`src/rtl/debounce_pulse_gen_pkg.sv`:
```
// ---------------------------------------------------------------------------
// debounce_pulse_gen_pkg
//   Types and default constants shared by the push-button conditioning blocks.
//   - db_state_e : debounce FSM state encoding (2 bits)
//   - DEF_*      : default debounce / auto-repeat timing
//   - cnt_limit  : largest value representable in a w-bit counter
// ---------------------------------------------------------------------------
package debounce_pulse_gen_pkg;

  typedef enum logic [1:0] {
    IDLE         = 2'd0,
    CONFIRM_HIGH = 2'd1,
    PRESSED      = 2'd2,
    CONFIRM_LOW  = 2'd3
  } db_state_e;

  localparam int unsigned DEF_DEBOUNCE_CYCLES = 4;
  localparam int unsigned DEF_CNT_W           = 8;
  localparam int unsigned DEF_REPEAT_DELAY    = 8;
  localparam int unsigned DEF_REPEAT_PERIOD   = 3;

  function automatic int unsigned cnt_limit(input int unsigned w);
    return (w >= 32) ? 32'hFFFF_FFFF : ((32'd1 << w) - 32'd1);
  endfunction

endpackage

```
`src/rtl/debounce_pulse_gen_if.sv`:
```
// ---------------------------------------------------------------------------
// debounce_pulse_gen_if
//   Button-side bundle of the debouncer.
//   btn_in    : raw asynchronous button level (master -> slave)
//   pulse_out : one-cycle pulse per accepted press / repeat (slave -> master)
//   level_out : debounced button level (slave -> master)
//   busy_out  : an edge is being confirmed (slave -> master)
//   modport master : the environment driving the button
//   modport slave  : the debouncer
// ---------------------------------------------------------------------------
interface debounce_pulse_gen_if;

  logic btn_in;
  logic pulse_out;
  logic level_out;
  logic busy_out;

  modport master (output btn_in, input pulse_out, input level_out, input busy_out);
  modport slave  (input btn_in, output pulse_out, output level_out, output busy_out);

endinterface

```
`src/rtl/debounce_pulse_gen_sync_2ff.sv`:
```
// ---------------------------------------------------------------------------
// sync_2ff
//   Two-flop synchroniser with asynchronous active-high reset, shared by the
//   input conditioners.
//   clk : rising-edge clock
//   rst : asynchronous active-high reset, clears both stages
//   d   : asynchronous input level
//   q   : synchronised level, two clock edges behind d
// ---------------------------------------------------------------------------
module sync_2ff (
  input  logic clk,
  input  logic rst,
  input  logic d,
  output logic q
);

  logic s1;

  // NOTE: non-blocking assignments make s1 and q shift together on the same
  // edge; blocking ones would collapse the two stages into one.
  always_ff @(posedge clk or posedge rst) begin
    if (rst) begin
      s1 <= 1'b0;
      q  <= 1'b0;
    end else begin
      s1 <= d;
      q  <= s1;
    end
  end

endmodule

```
`src/rtl/debounce_pulse_gen.sv`:
```
// ---------------------------------------------------------------------------
// debounce_pulse_gen
//   Synchronises and debounces a raw push-button level and emits one
//   single-cycle pulse per accepted press, used as the count enable of the
//   downstream counter.
//   clk   : rising-edge clock
//   reset : asynchronous active-high reset
//   bus   : debounce_pulse_gen_if.slave (btn_in in; pulse_out, level_out,
//           busy_out out, all outputs registered)
//   Parameters: DEBOUNCE_CYCLES, CNT_W, REPEAT_DELAY, REPEAT_PERIOD.
//   Build option: define HOLD_REPEAT_EN to auto-repeat pulse_out while the
//   button stays pressed; without it exactly one pulse per press is produced
//   and no repeat logic exists.
// ---------------------------------------------------------------------------
module debounce_pulse_gen
  import debounce_pulse_gen_pkg::*;
#(
  parameter int unsigned DEBOUNCE_CYCLES = DEF_DEBOUNCE_CYCLES,
  parameter int unsigned CNT_W           = DEF_CNT_W,
  parameter int unsigned REPEAT_DELAY    = DEF_REPEAT_DELAY,
  parameter int unsigned REPEAT_PERIOD   = DEF_REPEAT_PERIOD
) (
  input  logic                clk,
  input  logic                reset,
  debounce_pulse_gen_if.slave bus
);

  localparam int unsigned MAX_COUNT =
    (DEBOUNCE_CYCLES > REPEAT_DELAY) ? DEBOUNCE_CYCLES : REPEAT_DELAY;

  // Reject configurations where a counter could wrap or a threshold is unreachable.
  generate
    if (DEBOUNCE_CYCLES < 1 || REPEAT_PERIOD < 1 || REPEAT_PERIOD > REPEAT_DELAY ||
        MAX_COUNT > cnt_limit(CNT_W)) begin : g_bad_cfg
      $error("debounce_pulse_gen: inconsistent DEBOUNCE_CYCLES/CNT_W/REPEAT_* setting");
    end
  endgenerate

  localparam logic [CNT_W-1:0] CNT_ONE = CNT_W'(1);
  localparam logic [CNT_W-1:0] THRESH  = CNT_W'(DEBOUNCE_CYCLES);

  logic             s2;
  db_state_e        state;
  logic [CNT_W-1:0] cnt;
  logic [CNT_W-1:0] cnt_inc;
  logic             pulse_q;
  logic             level_q;
  logic             busy_q;

  sync_2ff u_sync (
    .clk (clk),
    .rst (reset),
    .d   (bus.btn_in),
    .q   (s2)
  );

  // Saturating increment: the sample counter never wraps past its threshold.
  assign cnt_inc = (cnt >= THRESH) ? THRESH : cnt + CNT_ONE;

`ifdef HOLD_REPEAT_EN
  localparam logic [CNT_W-1:0] RPT_FIRST  = CNT_W'(REPEAT_DELAY);
  localparam logic [CNT_W-1:0] RPT_RELOAD = CNT_W'(REPEAT_DELAY - REPEAT_PERIOD);

  logic [CNT_W-1:0] rpt;
  logic [CNT_W-1:0] rpt_inc;

  assign rpt_inc = rpt + CNT_ONE;
`endif

  always_ff @(posedge clk or posedge reset) begin
    if (reset) begin
      state   <= IDLE;
      cnt     <= '0;
      pulse_q <= 1'b0;
      level_q <= 1'b0;
      busy_q  <= 1'b0;
`ifdef HOLD_REPEAT_EN
      rpt     <= '0;
`endif
    end else begin
      pulse_q <= 1'b0;
`ifdef HOLD_REPEAT_EN
      // Only a held PRESSED cycle keeps the repeat count; every other path,
      // including entry into PRESSED, restarts it from zero.
      rpt     <= '0;
`endif
      case (state)
        IDLE: begin
          if (s2) begin
            if (CNT_ONE == THRESH) begin
              state   <= PRESSED;
              cnt     <= '0;
              pulse_q <= 1'b1;
              level_q <= 1'b1;
              busy_q  <= 1'b0;
            end else begin
              state   <= CONFIRM_HIGH;
              cnt     <= CNT_ONE;
              busy_q  <= 1'b1;
            end
          end
        end

        CONFIRM_HIGH: begin
          if (!s2) begin
            // Bounce rejected: start over without a pulse.
            state  <= IDLE;
            cnt    <= '0;
            busy_q <= 1'b0;
          end else if (cnt_inc == THRESH) begin
            state   <= PRESSED;
            cnt     <= '0;
            pulse_q <= 1'b1;
            level_q <= 1'b1;
            busy_q  <= 1'b0;
          end else begin
            cnt <= cnt_inc;
          end
        end

        PRESSED: begin
          if (!s2) begin
            if (CNT_ONE == THRESH) begin
              state   <= IDLE;
              cnt     <= '0;
              level_q <= 1'b0;
            end else begin
              state  <= CONFIRM_LOW;
              cnt    <= CNT_ONE;
              busy_q <= 1'b1;
            end
          end
`ifdef HOLD_REPEAT_EN
          else begin
            if (rpt_inc == RPT_FIRST) begin
              pulse_q <= 1'b1;
              rpt     <= RPT_RELOAD;
            end else begin
              rpt     <= rpt_inc;
            end
          end
`endif
        end

        CONFIRM_LOW: begin
          if (s2) begin
            // Release was a bounce: back to PRESSED, level held, no new pulse.
            state  <= PRESSED;
            cnt    <= '0;
            busy_q <= 1'b0;
          end else if (cnt_inc == THRESH) begin
            state   <= IDLE;
            cnt     <= '0;
            level_q <= 1'b0;
            busy_q  <= 1'b0;
          end else begin
            cnt <= cnt_inc;
          end
        end

        default: begin
          state   <= IDLE;
          cnt     <= '0;
          level_q <= 1'b0;
          busy_q  <= 1'b0;
        end
      endcase
    end
  end

  assign bus.pulse_out = pulse_q;
  assign bus.level_out = level_q;
  assign bus.busy_out  = busy_q;

endmodule

```
`src/flat_wrapper.sv`:
```
// flat-port wrapper written by rule: the top's interface ports become plain ports
module debounce_pulse_gen_flat import debounce_pulse_gen_pkg::*;
#(
  parameter int unsigned DEBOUNCE_CYCLES = DEF_DEBOUNCE_CYCLES,
  parameter int unsigned CNT_W           = DEF_CNT_W,
  parameter int unsigned REPEAT_DELAY    = DEF_REPEAT_DELAY,
  parameter int unsigned REPEAT_PERIOD   = DEF_REPEAT_PERIOD
)
  (clk, reset, bus_btn_in, bus_pulse_out, bus_level_out, bus_busy_out);
  debounce_pulse_gen_if bus_i ();
  input  logic clk;
  input  logic reset;
  input wire logic [$bits(bus_i.btn_in)-1:0] bus_btn_in;
  output wire logic [$bits(bus_i.pulse_out)-1:0] bus_pulse_out;
  output wire logic [$bits(bus_i.level_out)-1:0] bus_level_out;
  output wire logic [$bits(bus_i.busy_out)-1:0] bus_busy_out;
  assign bus_i.btn_in = bus_btn_in;
  assign bus_pulse_out = bus_i.pulse_out;
  assign bus_level_out = bus_i.level_out;
  assign bus_busy_out = bus_i.busy_out;
  debounce_pulse_gen #(.DEBOUNCE_CYCLES(DEBOUNCE_CYCLES), .CNT_W(CNT_W), .REPEAT_DELAY(REPEAT_DELAY), .REPEAT_PERIOD(REPEAT_PERIOD)) u_core (.clk(clk), .reset(reset), .bus(bus_i));
endmodule
```
`config.mk`:
```
export PLATFORM = ihp-sg13g2
export DESIGN_NAME = debounce_pulse_gen_flat
export DESIGN_NICKNAME = d
export VERILOG_FILES = /design/src/rtl/debounce_pulse_gen_pkg.sv /design/src/rtl/debounce_pulse_gen_if.sv /design/src/rtl/debounce_pulse_gen_sync_2ff.sv /design/src/rtl/debounce_pulse_gen.sv /design/src/flat_wrapper.sv
export SDC_FILE = /design/constraint.sdc
export NUM_CORES = 1
export LEC_CHECK = 0
export BUFFER_PORTS_ARGS = -buffer_cell sg13g2_buf_2
export CAP_MARGIN = 0
export CORE_AREA = 20 20 83 86
export DETAILED_ROUTE_END_ITERATION = 16
export DIE_AREA = 0 0 103 106
export PLACE_DENSITY = 0.43
export SYNTH_ARGS = -nofsm -noshare
export SYNTH_HDL_FRONTEND = slang
export SYNTH_HIERARCHICAL = 1
export SYNTH_SLANG_ARGS = --single-unit
```
`constraint.sdc`:
```
create_clock -name clk -period 1.1 [get_ports clk]
set_input_delay 0.165 -clock clk [delete_from_list [all_inputs] [get_ports clk]]
set_output_delay 0.165 -clock clk [all_outputs]
set_load 0.1 [all_outputs]
```
After elaboration in Yosys (flattened, before gate mapping)
Cells that the tools add are included.

Register bits after elaboration: 15. Output and inout bits: 3. Logic and storage cells: 54. Input bits: 3.

Reduce and logical (&&, ||, !) cells: 5. Equality and inequality tests: 12. Muxes and demuxes: 28. Add/subtract/negate cells: 1. Order comparisons: 1.

Operators with widths (count): $mux 8 (6); $pmux 8 s4 (1); $mux 1 (12); $mux 2 (6); $add 8x1->8 const B (1); $eq 8x3->1 const B (1); $ge 8x3->1 const B (1); $ne 2x2->1 const B (4); $pmux 2 s4 (1); $ne 3x2->1 const B (2); $reduce_and 5->1 (1); $eq 2x2->1 const B (2); $ne 2x1->1 const B (2); $pmux 1 s4 (1); $reduce_and 4->1 (1); $eq 2x1->1 const B (1); $logic_not 2->1 (1); $pmux 1 s2 (1); $reduce_and 2->1 (1); $reduce_bool 2->1 (1).

Logic depth before layout (Yosys ltp)
Gate-level depths: netlist (run 1).

Word-level depth: 6. Gate-level depth with buffers: 3.

Modules after synthesis
Netlist (run 1), hierarchy kept.

By module, submodules not included: debounce_pulse_gen (cells each 29, area an instance 544.3 µm², times used 1); sync_2ff (cells each 3, area an instance 105.2 µm², times used 1).

Worst setup path before layout (run 1)
OpenSTA, ideal clock, no wires.

Kind: register -> register. Start point: register, netlist name u_core/bus.busy_out. End point: register u_core.busy_q, in the netlist u_core/bus.busy_out. Path slack: 0.334 ns. Cell stages (with the launch flop): 3. Period minus slack after synthesis: 0.766 ns. Setup time: 0.129 ns. Required time: 0.971 ns. Arrival time: 0.637 ns. Buffers on the path: 0. Cells stage by stage: dfrbpq_1 > nor2_1 > o21ai_1.

RTL lines: to (signal assigned) (RTL line debounce_pulse_gen.sv:76) `busy_q <= 1'b0;`; to (signal assigned) (RTL line debounce_pulse_gen.sv:95) `busy_q <= 1'b0;`; to (signal assigned) (RTL line debounce_pulse_gen.sv:99) `busy_q <= 1'b1;`; to (decl) (RTL line debounce_pulse_gen.sv:48) `logic busy_q;`.

Final worst setup path (run 1)
Start point: register u_core.state[1]. End point: register u_core.cnt[1].

Word-level cells in the longest chain between the ends: 3.

RTL lines: from (decl) (RTL line debounce_pulse_gen.sv:43) `db_state_e state;`; from (signal assigned) (RTL line debounce_pulse_gen.sv:72) `state <= IDLE;`; from (signal assigned) (RTL line debounce_pulse_gen.sv:91) `state <= PRESSED;`; from (signal assigned) (RTL line debounce_pulse_gen.sv:97) `state <= CONFIRM_HIGH;`; $eq 2x2->1 or $logic_not 2->1 (tied branches) (RTL line debounce_pulse_gen.sv:87) `case (state)`; $ne 2x2->1 (no source line); $reduce_and 2->1 (no source line); to (signal assigned) (RTL line debounce_pulse_gen.sv:117) `cnt <= cnt_inc;`; to (signal assigned) (RTL line debounce_pulse_gen.sv:157) `cnt <= cnt_inc;`; to (decl) (RTL line debounce_pulse_gen.sv:44) `logic [CNT_W-1:0] cnt;`.

Several ways; a longest one is shown, not always the timed one. A chain may end at the register's enable or synchronous reset.

==> impl_metrics.ini, run 1 <==
[timing]
tns_ps = 0
worst_slack_ps = 279
slew_headroom = 0.900
max_freq_ghz = 1.22
hold_viol = 0
fin_skew_ps = 2.17
hold_slack_ps = 89.8
drv_fanout = 0
min_period_ps = 821
rsz0062_at_grt = no
drv_slew = 0
setup_violations = 0
tightest_slew_ps = 250
min_period_over_period = 0.746

[global_route]
grt_pass1_wl_um = 1450
grt_usage = 0.0136
grt_pass1_vias = 268
overflow = 0
antenna_found_initial = 0
grt_max_degree = 8

[setup_path]
cp_num_buf_inv = 0
endpoint = u_core/cnt[1]
worst-path-stages = 3
r2r_cells = 3
timing.rr.end = u_core/cnt[1]
crit_chain = xor2_1, nand3_1, o21ai_1
start_kind = flop
critPathTopFamily = XOR/XNOR gates
slowest_stage = xor2_1
max_stage_delay_ps = 260
cp_max_fo = 6
worstSetupPathType = reg2reg
r2r_setup_slack_ps = 280
required_ps = 1120
worstSetupEndpointType = flop
rr_startpoint = u_core/state[1]
startpoint = u_core/state[1]
arrival_ps = 840

[synth]
syn_nets = 35
syn_avg_cell_area_um2 = 20.3
ys_ff_latch = 9
synthCells = 32
yosys_warnings = 5
synth.distinct_cells = 13
synthesis.area_um2 = 650
ys_seq_area_frac = 0.679

[final_layout]
final_common_cell = dfrbpq_1
drive_gt1_frac = 0.244
layout_common_cells = dfrbpq_1, buf_2, inv_1, o21ai_1
num_antenna_cells = 0
fin_nets = 45
area_growth_syn_to_layout_pct = 12.0

[power_and_ir_drop]
peakVddDrop_v = 0.00428
leakagePower_uw = 0.192
power_density_nw_per_um2 = 1320

[detailed_routing]
dr.pass1.iters = 3
num_vias = 224
drt.antenna.violating_nets = 0
drt_iter0_drc = 2
post_drt_via_cell_ratio = 5.46
drc = 0
wl_um = 862
wl_per_cell_um = 21.0

[clocking]
cts_root_buf = buf_2
clk_latency_ps = 160
cts_sinks = 9
cts_tree = done
clockBufferDepth = 2
ctsResizeCount = 0
post_cts_hold_buffer_count = 0
clkTransAtPathRegs_ps = 60
cts_setup_buffers = 0
cts_inserted_buffers = 3
cts_max_level = 1

[floorplan]
die_x_um = 103
die-area_um2 = 10900
initial_utilization = 0.172
taps = 0
io_pins = 6
die_h_um = 106
core_um2 = 3770
rows = 16

[placed_design]
place_hpwl_um = 648
gp_congestion = 0.481
port_buffers = 5
place_ws_ps = 312

[status]
outcome = completed

[worst_hold_path]
hold_class = in2reg

[run]
max_cap_violations = 0
## worst min-delay path by stage
stage,startpoint,end,slack (ps),cells past startpoint
floorplan,u_core/u_sync/s1,u_core/u_sync/q,180,0
global placement,u_core/u_sync/s1,u_core/u_sync/q,190,0
detailed placement,u_core/u_sync/s1,u_core/u_sync/q,180,0
CTS,bus_btn_in,u_core/u_sync/s1,80,1
global route,bus_btn_in,u_core/u_sync/s1,80,1
finish,bus_btn_in,u_core/u_sync/s1,90,1
## sequential cells by signal, summed over array words and instances, names as in the netlist
name and cells:
u_core/cnt 2, u_core/state 2, u_core/bus.busy_out 1, u_core/bus.level_out 1, u_core/bus.pulse_out 1, u_core/u_sync/q 1
u_core/u_sync/s1 1
## logic make-up (layout without fill, tap and decap cells)
logic type      Yosys count  count (layout)  synth area share
buf+inv                   4              13            0.0363
xor+xnor                  2               2            0.0447
flops                     9               9             0.679
compound gates            5               5            0.0698
simple gates             12              12             0.170
## layout make-up
| type | count | area, µm² |
|---|---|---|
| Fill cell | 274 | 3050 |
| Sequential cell | 9 | 441 |
| Multi-Input combinational cell | 19 | 185 |
| Timing Repair Buffer | 5 | 45.4 |
| Clock buffer | 3 | 27.2 |
| Inverter | 4 | 23.6 |
| Clock inverter | 1 | 5.44 |
## metrics by stage
| stage | area (µm²) | util | total power (µW) | std cells |
|---|---|---|---|---|
| finish | 728 | 0.193 | 960 | 41 |
| global route | 728 | 0.193 | 1010 | 41 |
| CTS | 728 | 0.193 | 968 | 41 |
| detailed placement | 695 | 0.184 | 840 | 37 |
| global placement | 695 | 0.184 | 834 | 37 |
| floorplan | 650 | - | 790 | 32 |
## Yosys cell counts, drive strengths merged
cell type / number / area share
a21oi: 1 / 0.014
and2: 1 / 0.014
dfrbpq: 9 / 0.68
inv: 4 / 0.036
nand2: 3 / 0.034
nand2b: 1 / 0.014
nand3: 3 / 0.042
nand3b: 1 / 0.020
nor2: 2 / 0.022
nor3: 1 / 0.025
o21ai: 4 / 0.056
xor2: 2 / 0.045
## layer usage
layer | vias up | wire length (µm) | track usage
Metal1 | 129 | - | -
Metal2 | 95 | 381 | 0.0216
Metal3 | 0 | 481 | 0.0309
Metal4 | 0 | 0 | 0
Metal5 | - | 0 | 0
## where the power goes
part	internal [µW]	switching [µW]	total [µW]
sequential	558	53.9	612
combinational	73.4	147	220
clock	56.9	70.7	128
total	688	271	960
Note: power is estimated with default switching activity, not from simulation.
==> run 2: changes to the inputs <==
- ABC_AREA: unset -> 1
- PLACE_DENSITY: 0.43 -> 0.44
- clock period: 1.1 -> 0.8 ns (I/O delays scaled with it)
==> run 2 against run 1 <==
Worst hold slack lost 43 ps. Core utilization grew 2.1 points. Maximum frequency up 18%. Area after synthesis up 5.6%. Synthesized cell count up 28%. First-iteration DRC count grew to 2.5 times the previous value. Setup slack worse by 170 ps. Total power up 56%. Non-clock buffer count rose by 5. Clock power increased by 32%. Largest cell class unchanged. Highest routed layer unchanged.
==> impl_metrics.ini, run 2 <==
[detailed_routing]
wl_metal3_um = 510
num_vias = 274
drc = 0
drt_iter0_drc = 5
post_drt_via_cell_ratio = 4.98
wl_per_cell_um = 17.9
dr.pass1.iters = 3
wl_metal4_um = 0
wl_um = 985
drt.antenna.violating_nets = 0
wl_metal2_um = 474
highest_layer = Metal3

[synth]
ys_seq_area_frac = 0.643
yosys_warnings = 5
synth_xor_area_frac = 0.0212
yosysMostFrequentCell = nand2_1
yosys.area.top_type = dfrbpq_1
synth_comb_area_leader = simple AND/OR/NAND/NOR gates
syn_avg_cell_area_um2 = 16.7
synth_commonest_cells = nand2_1, dfrbpq_1, inv_1, nand3_1
ys_top_cells_by_area = dfrbpq_1, nand2_1, inv_1
yosys_most_used_dff = dfrbpq_1
synthCells = 41
muxShareOfSynthArea = 0
synth.top_cell.area_share = 0.643
ys_ff_latch = 9
syn_nets = 44
synthesis.area_um2 = 686
synth_compound_area_frac = 0.0265
synth.distinct_cells = 11
synth_simple_gate_area_share = 0.235

[final_layout]
fillCellCount = 273
drive_gt1_frac = 0.218
final_common_cell = nand2_1
register_area_um2 = 441
num_antenna_cells = 0
multiInputGateArea_um2 = 198
top_regs = u_core/cnt: 2 flops, u_core/state: 2 flops
layout_common_cells = nand2_1, buf_2, inv_1, dfrbpq_1
fin_nets = 59
area_growth_syn_to_layout_pct = 17.5
final_area_um2 = 806

[setup_path]
r2r_cells = 5
required_ps = 840
start_kind = flop
worstSetupEndpointType = flop
cp_max_fo = 5
arrival_ps = 740
worstSetupPathType = reg2reg

[timing]
rsz0062_at_grt = no
drv_slew = 0
worst_slack_ps = 107
slew_headroom = 0.914
drv_fanout = 0
max_freq_ghz = 1.44
fin_skew_ps = 3.63
hold_viol = 0
tns_ps = 0
min_period_over_period = 0.866
tightest_slew_ps = 215
setup_violations = 0
min_period_ps = 693

[placed_design]
postPlaceCellArea_um2 = 760
place_ws_ps = 51.5
gp_congestion = 0.491
port_buffers = 5
place_hpwl_um = 738

[global_route]
grt_usage = 0.0144
antenna_found_initial = 0
overflow = 0
grt_pass1_wl_um = 1580
grt_max_degree = 8
grt_pass1_vias = 293

[run]
max_cap_violations = 0

[floorplan]
core_um2 = 3770
taps = 0
initial_utilization = 0.182
die_x_um = 103
die_h_um = 106
rows = 16
io_pins = 6
die-area_um2 = 10900

[worst_hold_path]
hold_depth = 1
hold_class = in2reg

[power_and_ir_drop]
peakVddDrop_v = 0.00949
leakagePower_uw = 0.187
power_density_nw_per_um2 = 1860

[clocking]
cts_root_buf = buf_2
cts_sinks = 9
clkTransAtPathRegs_ps = 50
cts_inserted_buffers = 3
clk_latency_ps = 150
cts_max_level = 1
cts_tree = done
clockBufferDepth = 2

[status]
outcome = completed
==> run 2: per-layer routing <==
metal,GRT usage,vias to the layer above
Metal1,-,161
Metal2,0.0267,113
Metal3,0.0303,0
Metal5,0,-
Metal4,0,0
==> run 2: path summary, 6_finish.rpt <==
path                                        from                    to  slack (ps)
worst max register to register   u_core/state[1]  u_core/bus.level_out         110
worst max-delay path             u_core/state[1]  u_core/bus.level_out         110
worst min-delay path                  bus_btn_in      u_core/u_sync/s1          50
worst min register to register  u_core/u_sync/s1       u_core/u_sync/q         200
min in group asynchronous                  reset       u_core/u_sync/q         170
max in group asynchronous                  reset  u_core/bus.pulse_out         440
==> run 2: cell families after synthesis <==
family                    count (synthesis)
and+or+nand+nor                          20
AOI/OAI and AO/OA                         2
DFF                                       9
buffers and inverters                     9
xor gates and xnor gates                  1
==> run 2: critical path, cell delays in order (launching register included) <==
cell and delay (ps):
dfrbpq_1 210, xor2_1 100, buf_2 110, nand3_1 80
nand2_1 40, nand2_1 40
==> run 2: area by class of cell <==
cell class / count / share of cell area
flip-flops and latches: 9 / 0.547
multi-input cells: 23 / 0.245
repair buffers: 10 / 0.104
inverters: 9 / 0.0631
clock buffers: 3 / 0.0338
clock inverters: 1 / 0.00676
==> run 2: through the flow <==
stage	cells	hold WS (ps)	power (µW)	utilization
finish	55	46.5	1500	0.213
global route	55	34.5	1570	0.213
CTS	54	41.7	1490	0.210
detailed placement	50	185	1320	0.201
global placement	50	186	1320	0.201
floorplan	41	152	1200	-
==> run 2: power breakdown <==
part / internal [µW] / switching, µW / total (µW)
Combinational: 138 / 342 / 480
Clock: 78.0 / 90.4 / 169
Sequential: 799 / 47.4 / 846
==> run 2: repair_timing <==
item / in CTS / in global routing
endpoints found under the setup margin: 0 / 3
hold buffers: 0 / 0
setup buffers: 0 / 1
resized for setup: 0 / 1
==> run 3: changes to the inputs <==
- clock period: 0.8 -> 0.88 ns (I/O delays scaled with it)
==> run 3 against run 2 <==
Count of clock-buffer cells in the layout is the same. Core utilization fell by 1.1 points. Cell area down 5.2%. Largest power group unchanged. Worst hold slack improved by 14 ps. Non-clock buffer count down 5. Sequential power is 7.7% lower.
==> impl_metrics.ini, run 3 (synthesis results as in run 2) <==
[floorplan]
io_pins = 6
die-area_um2 = 10900
initial_utilization = 0.182
die_x_um = 103
core_um2 = 3770
taps = 0
rows = 16
die_h_um = 106

[setup_path]
slowest_stage = xor2_1
crit_top_cell = nand2_1
startpoint = u_core/u_sync/q
arrival_ps = 820
crit_chain = xor2_1, nand3_1, nand2_1, nand2_1
worstSetupEndpointType = flop
r2r_cells = 4
start_kind = flop
rr_startpoint = u_core/u_sync/q
r2r_setup_slack_ps = 100
timing.rr.end = u_core/bus.level_out
max_stage_delay_ps = 240
endpoint = u_core/bus.level_out
worstSetupPathType = reg2reg
required_ps = 920
cp_max_fo = 5

[timing]
min_period_ps = 784
rsz0062_at_grt = no
drv_fanout = 0
drv_slew = 0
tns_ps = 0
tightest_slew_ps = 218
setup_violations = 0
slew_headroom = 0.913
hold_slack_ps = 60.1
hold_viol = 0
min_period_over_period = 0.890
max_freq_ghz = 1.28
fin_skew_ps = 3.02

[final_layout]
area_growth_syn_to_layout_pct = 11.4
top_regs = u_core/cnt: 2 flops, u_core/state: 2 flops
num_antenna_cells = 0
drive_gt1_frac = 0.200
fin_nets = 54
layout_common_cells = nand2_1, inv_1, dfrbpq_1, buf_2, nand3_1
utilization = 0.202
final_common_cell = nand2_1
final_area_um2 = 764

[power_and_ir_drop]
leakagePower_uw = 0.190
p_total_uw = 1320
power_density_nw_per_um2 = 1720
peakVddDrop_v = 0.00781

[clocking]
clockBufferDepth = 2
cts_max_level = 1
cts_root_buf = buf_2
clkTransAtPathRegs_ps = 50
clk_latency_ps = 150
cts_inserted_buffers = 3
cts_setup_buffers = 0
cts_sinks = 9
ctsResizeCount = 0
post_cts_hold_buffer_count = 0
cts_tree = done

[detailed_routing]
wl_per_cell_um = 17.6
wl_metal4_um = 0
dr.pass1.iters = 2
wl_metal2_um = 401
drt_iter0_drc = 3
drc = 0
drt.antenna.violating_nets = 0
wl_um = 879
wl_metal3_um = 478
post_drt_via_cell_ratio = 5.16
num_vias = 258

[placed_design]
gp_congestion = 0.489
port_buffers = 5
place_hpwl_um = 699
postPlaceCellArea_um2 = 731

[worst_hold_path]
hold_depth = 1
hold_start = bus_btn_in
hold_class = in2reg

[global_route]
antenna_found_initial = 0
grt_usage = 0.0127
grt_pass1_vias = 276
grt_max_degree = 8
overflow = 0
grt_pass1_wl_um = 1380

[run]
max_cap_violations = 0

[status]
outcome = completed
## run 3: cell types whose count changed in the layout (fill, tap and decap cells not counted), sizes merged
cell	before	now
buf	13	8
## run 3: layer usage
layer | track usage | share of wire | vias to the layer above
Metal5 | 0 | 0 | -
Metal4 | 0 | 0 | 0
Metal3 | 0.0280 | 0.54 | 0
Metal2 | 0.0216 | 0.46 | 108
Metal1 | - | - | 150
## run 3: worst min-delay path by stage
stage / end / slack [ps]
final: u_core/u_sync/s1 / 60
after global routing: u_core/u_sync/s1 / 40
after CTS: u_core/u_sync/s1 / 50
after detailed placement: u_core/u_sync/q / 180
after global placement: u_core/u_sync/q / 190
after floorplan: u_core/u_sync/s1 / 160
## run 3: worst max-delay path, delay by kind of cell (launching register included)
| family | cells | cell delay [ps] |
|---|---|---|
| simple gates | 3 | 200 |
| xor+xnor | 1 | 240 |
| flops | 1 | 230 |
## run 3: per-stage QoR
stage	cells	setup WS, ps
after CTS	50	107
after floorplan	41	173
after detailed placement	46	127
after global placement	46	111
final	50	96.5
after global routing	50	42.7
## run 3: report_power, final
part / switching [µW] / internal, µW
combinational: 284 / 99.0
sequential: 54.5 / 727
clock: 79.9 / 70.9
total: 418 / 897
## run 3: final cells by class
type	count	area, µm²
clock buffers	3	27.2
fillers	271	3010
flip-flops and latches	9	441
multi-input cells	23	194
inverters	9	50.8
repair buffers	5	45.4
clock inverters	1	5.44
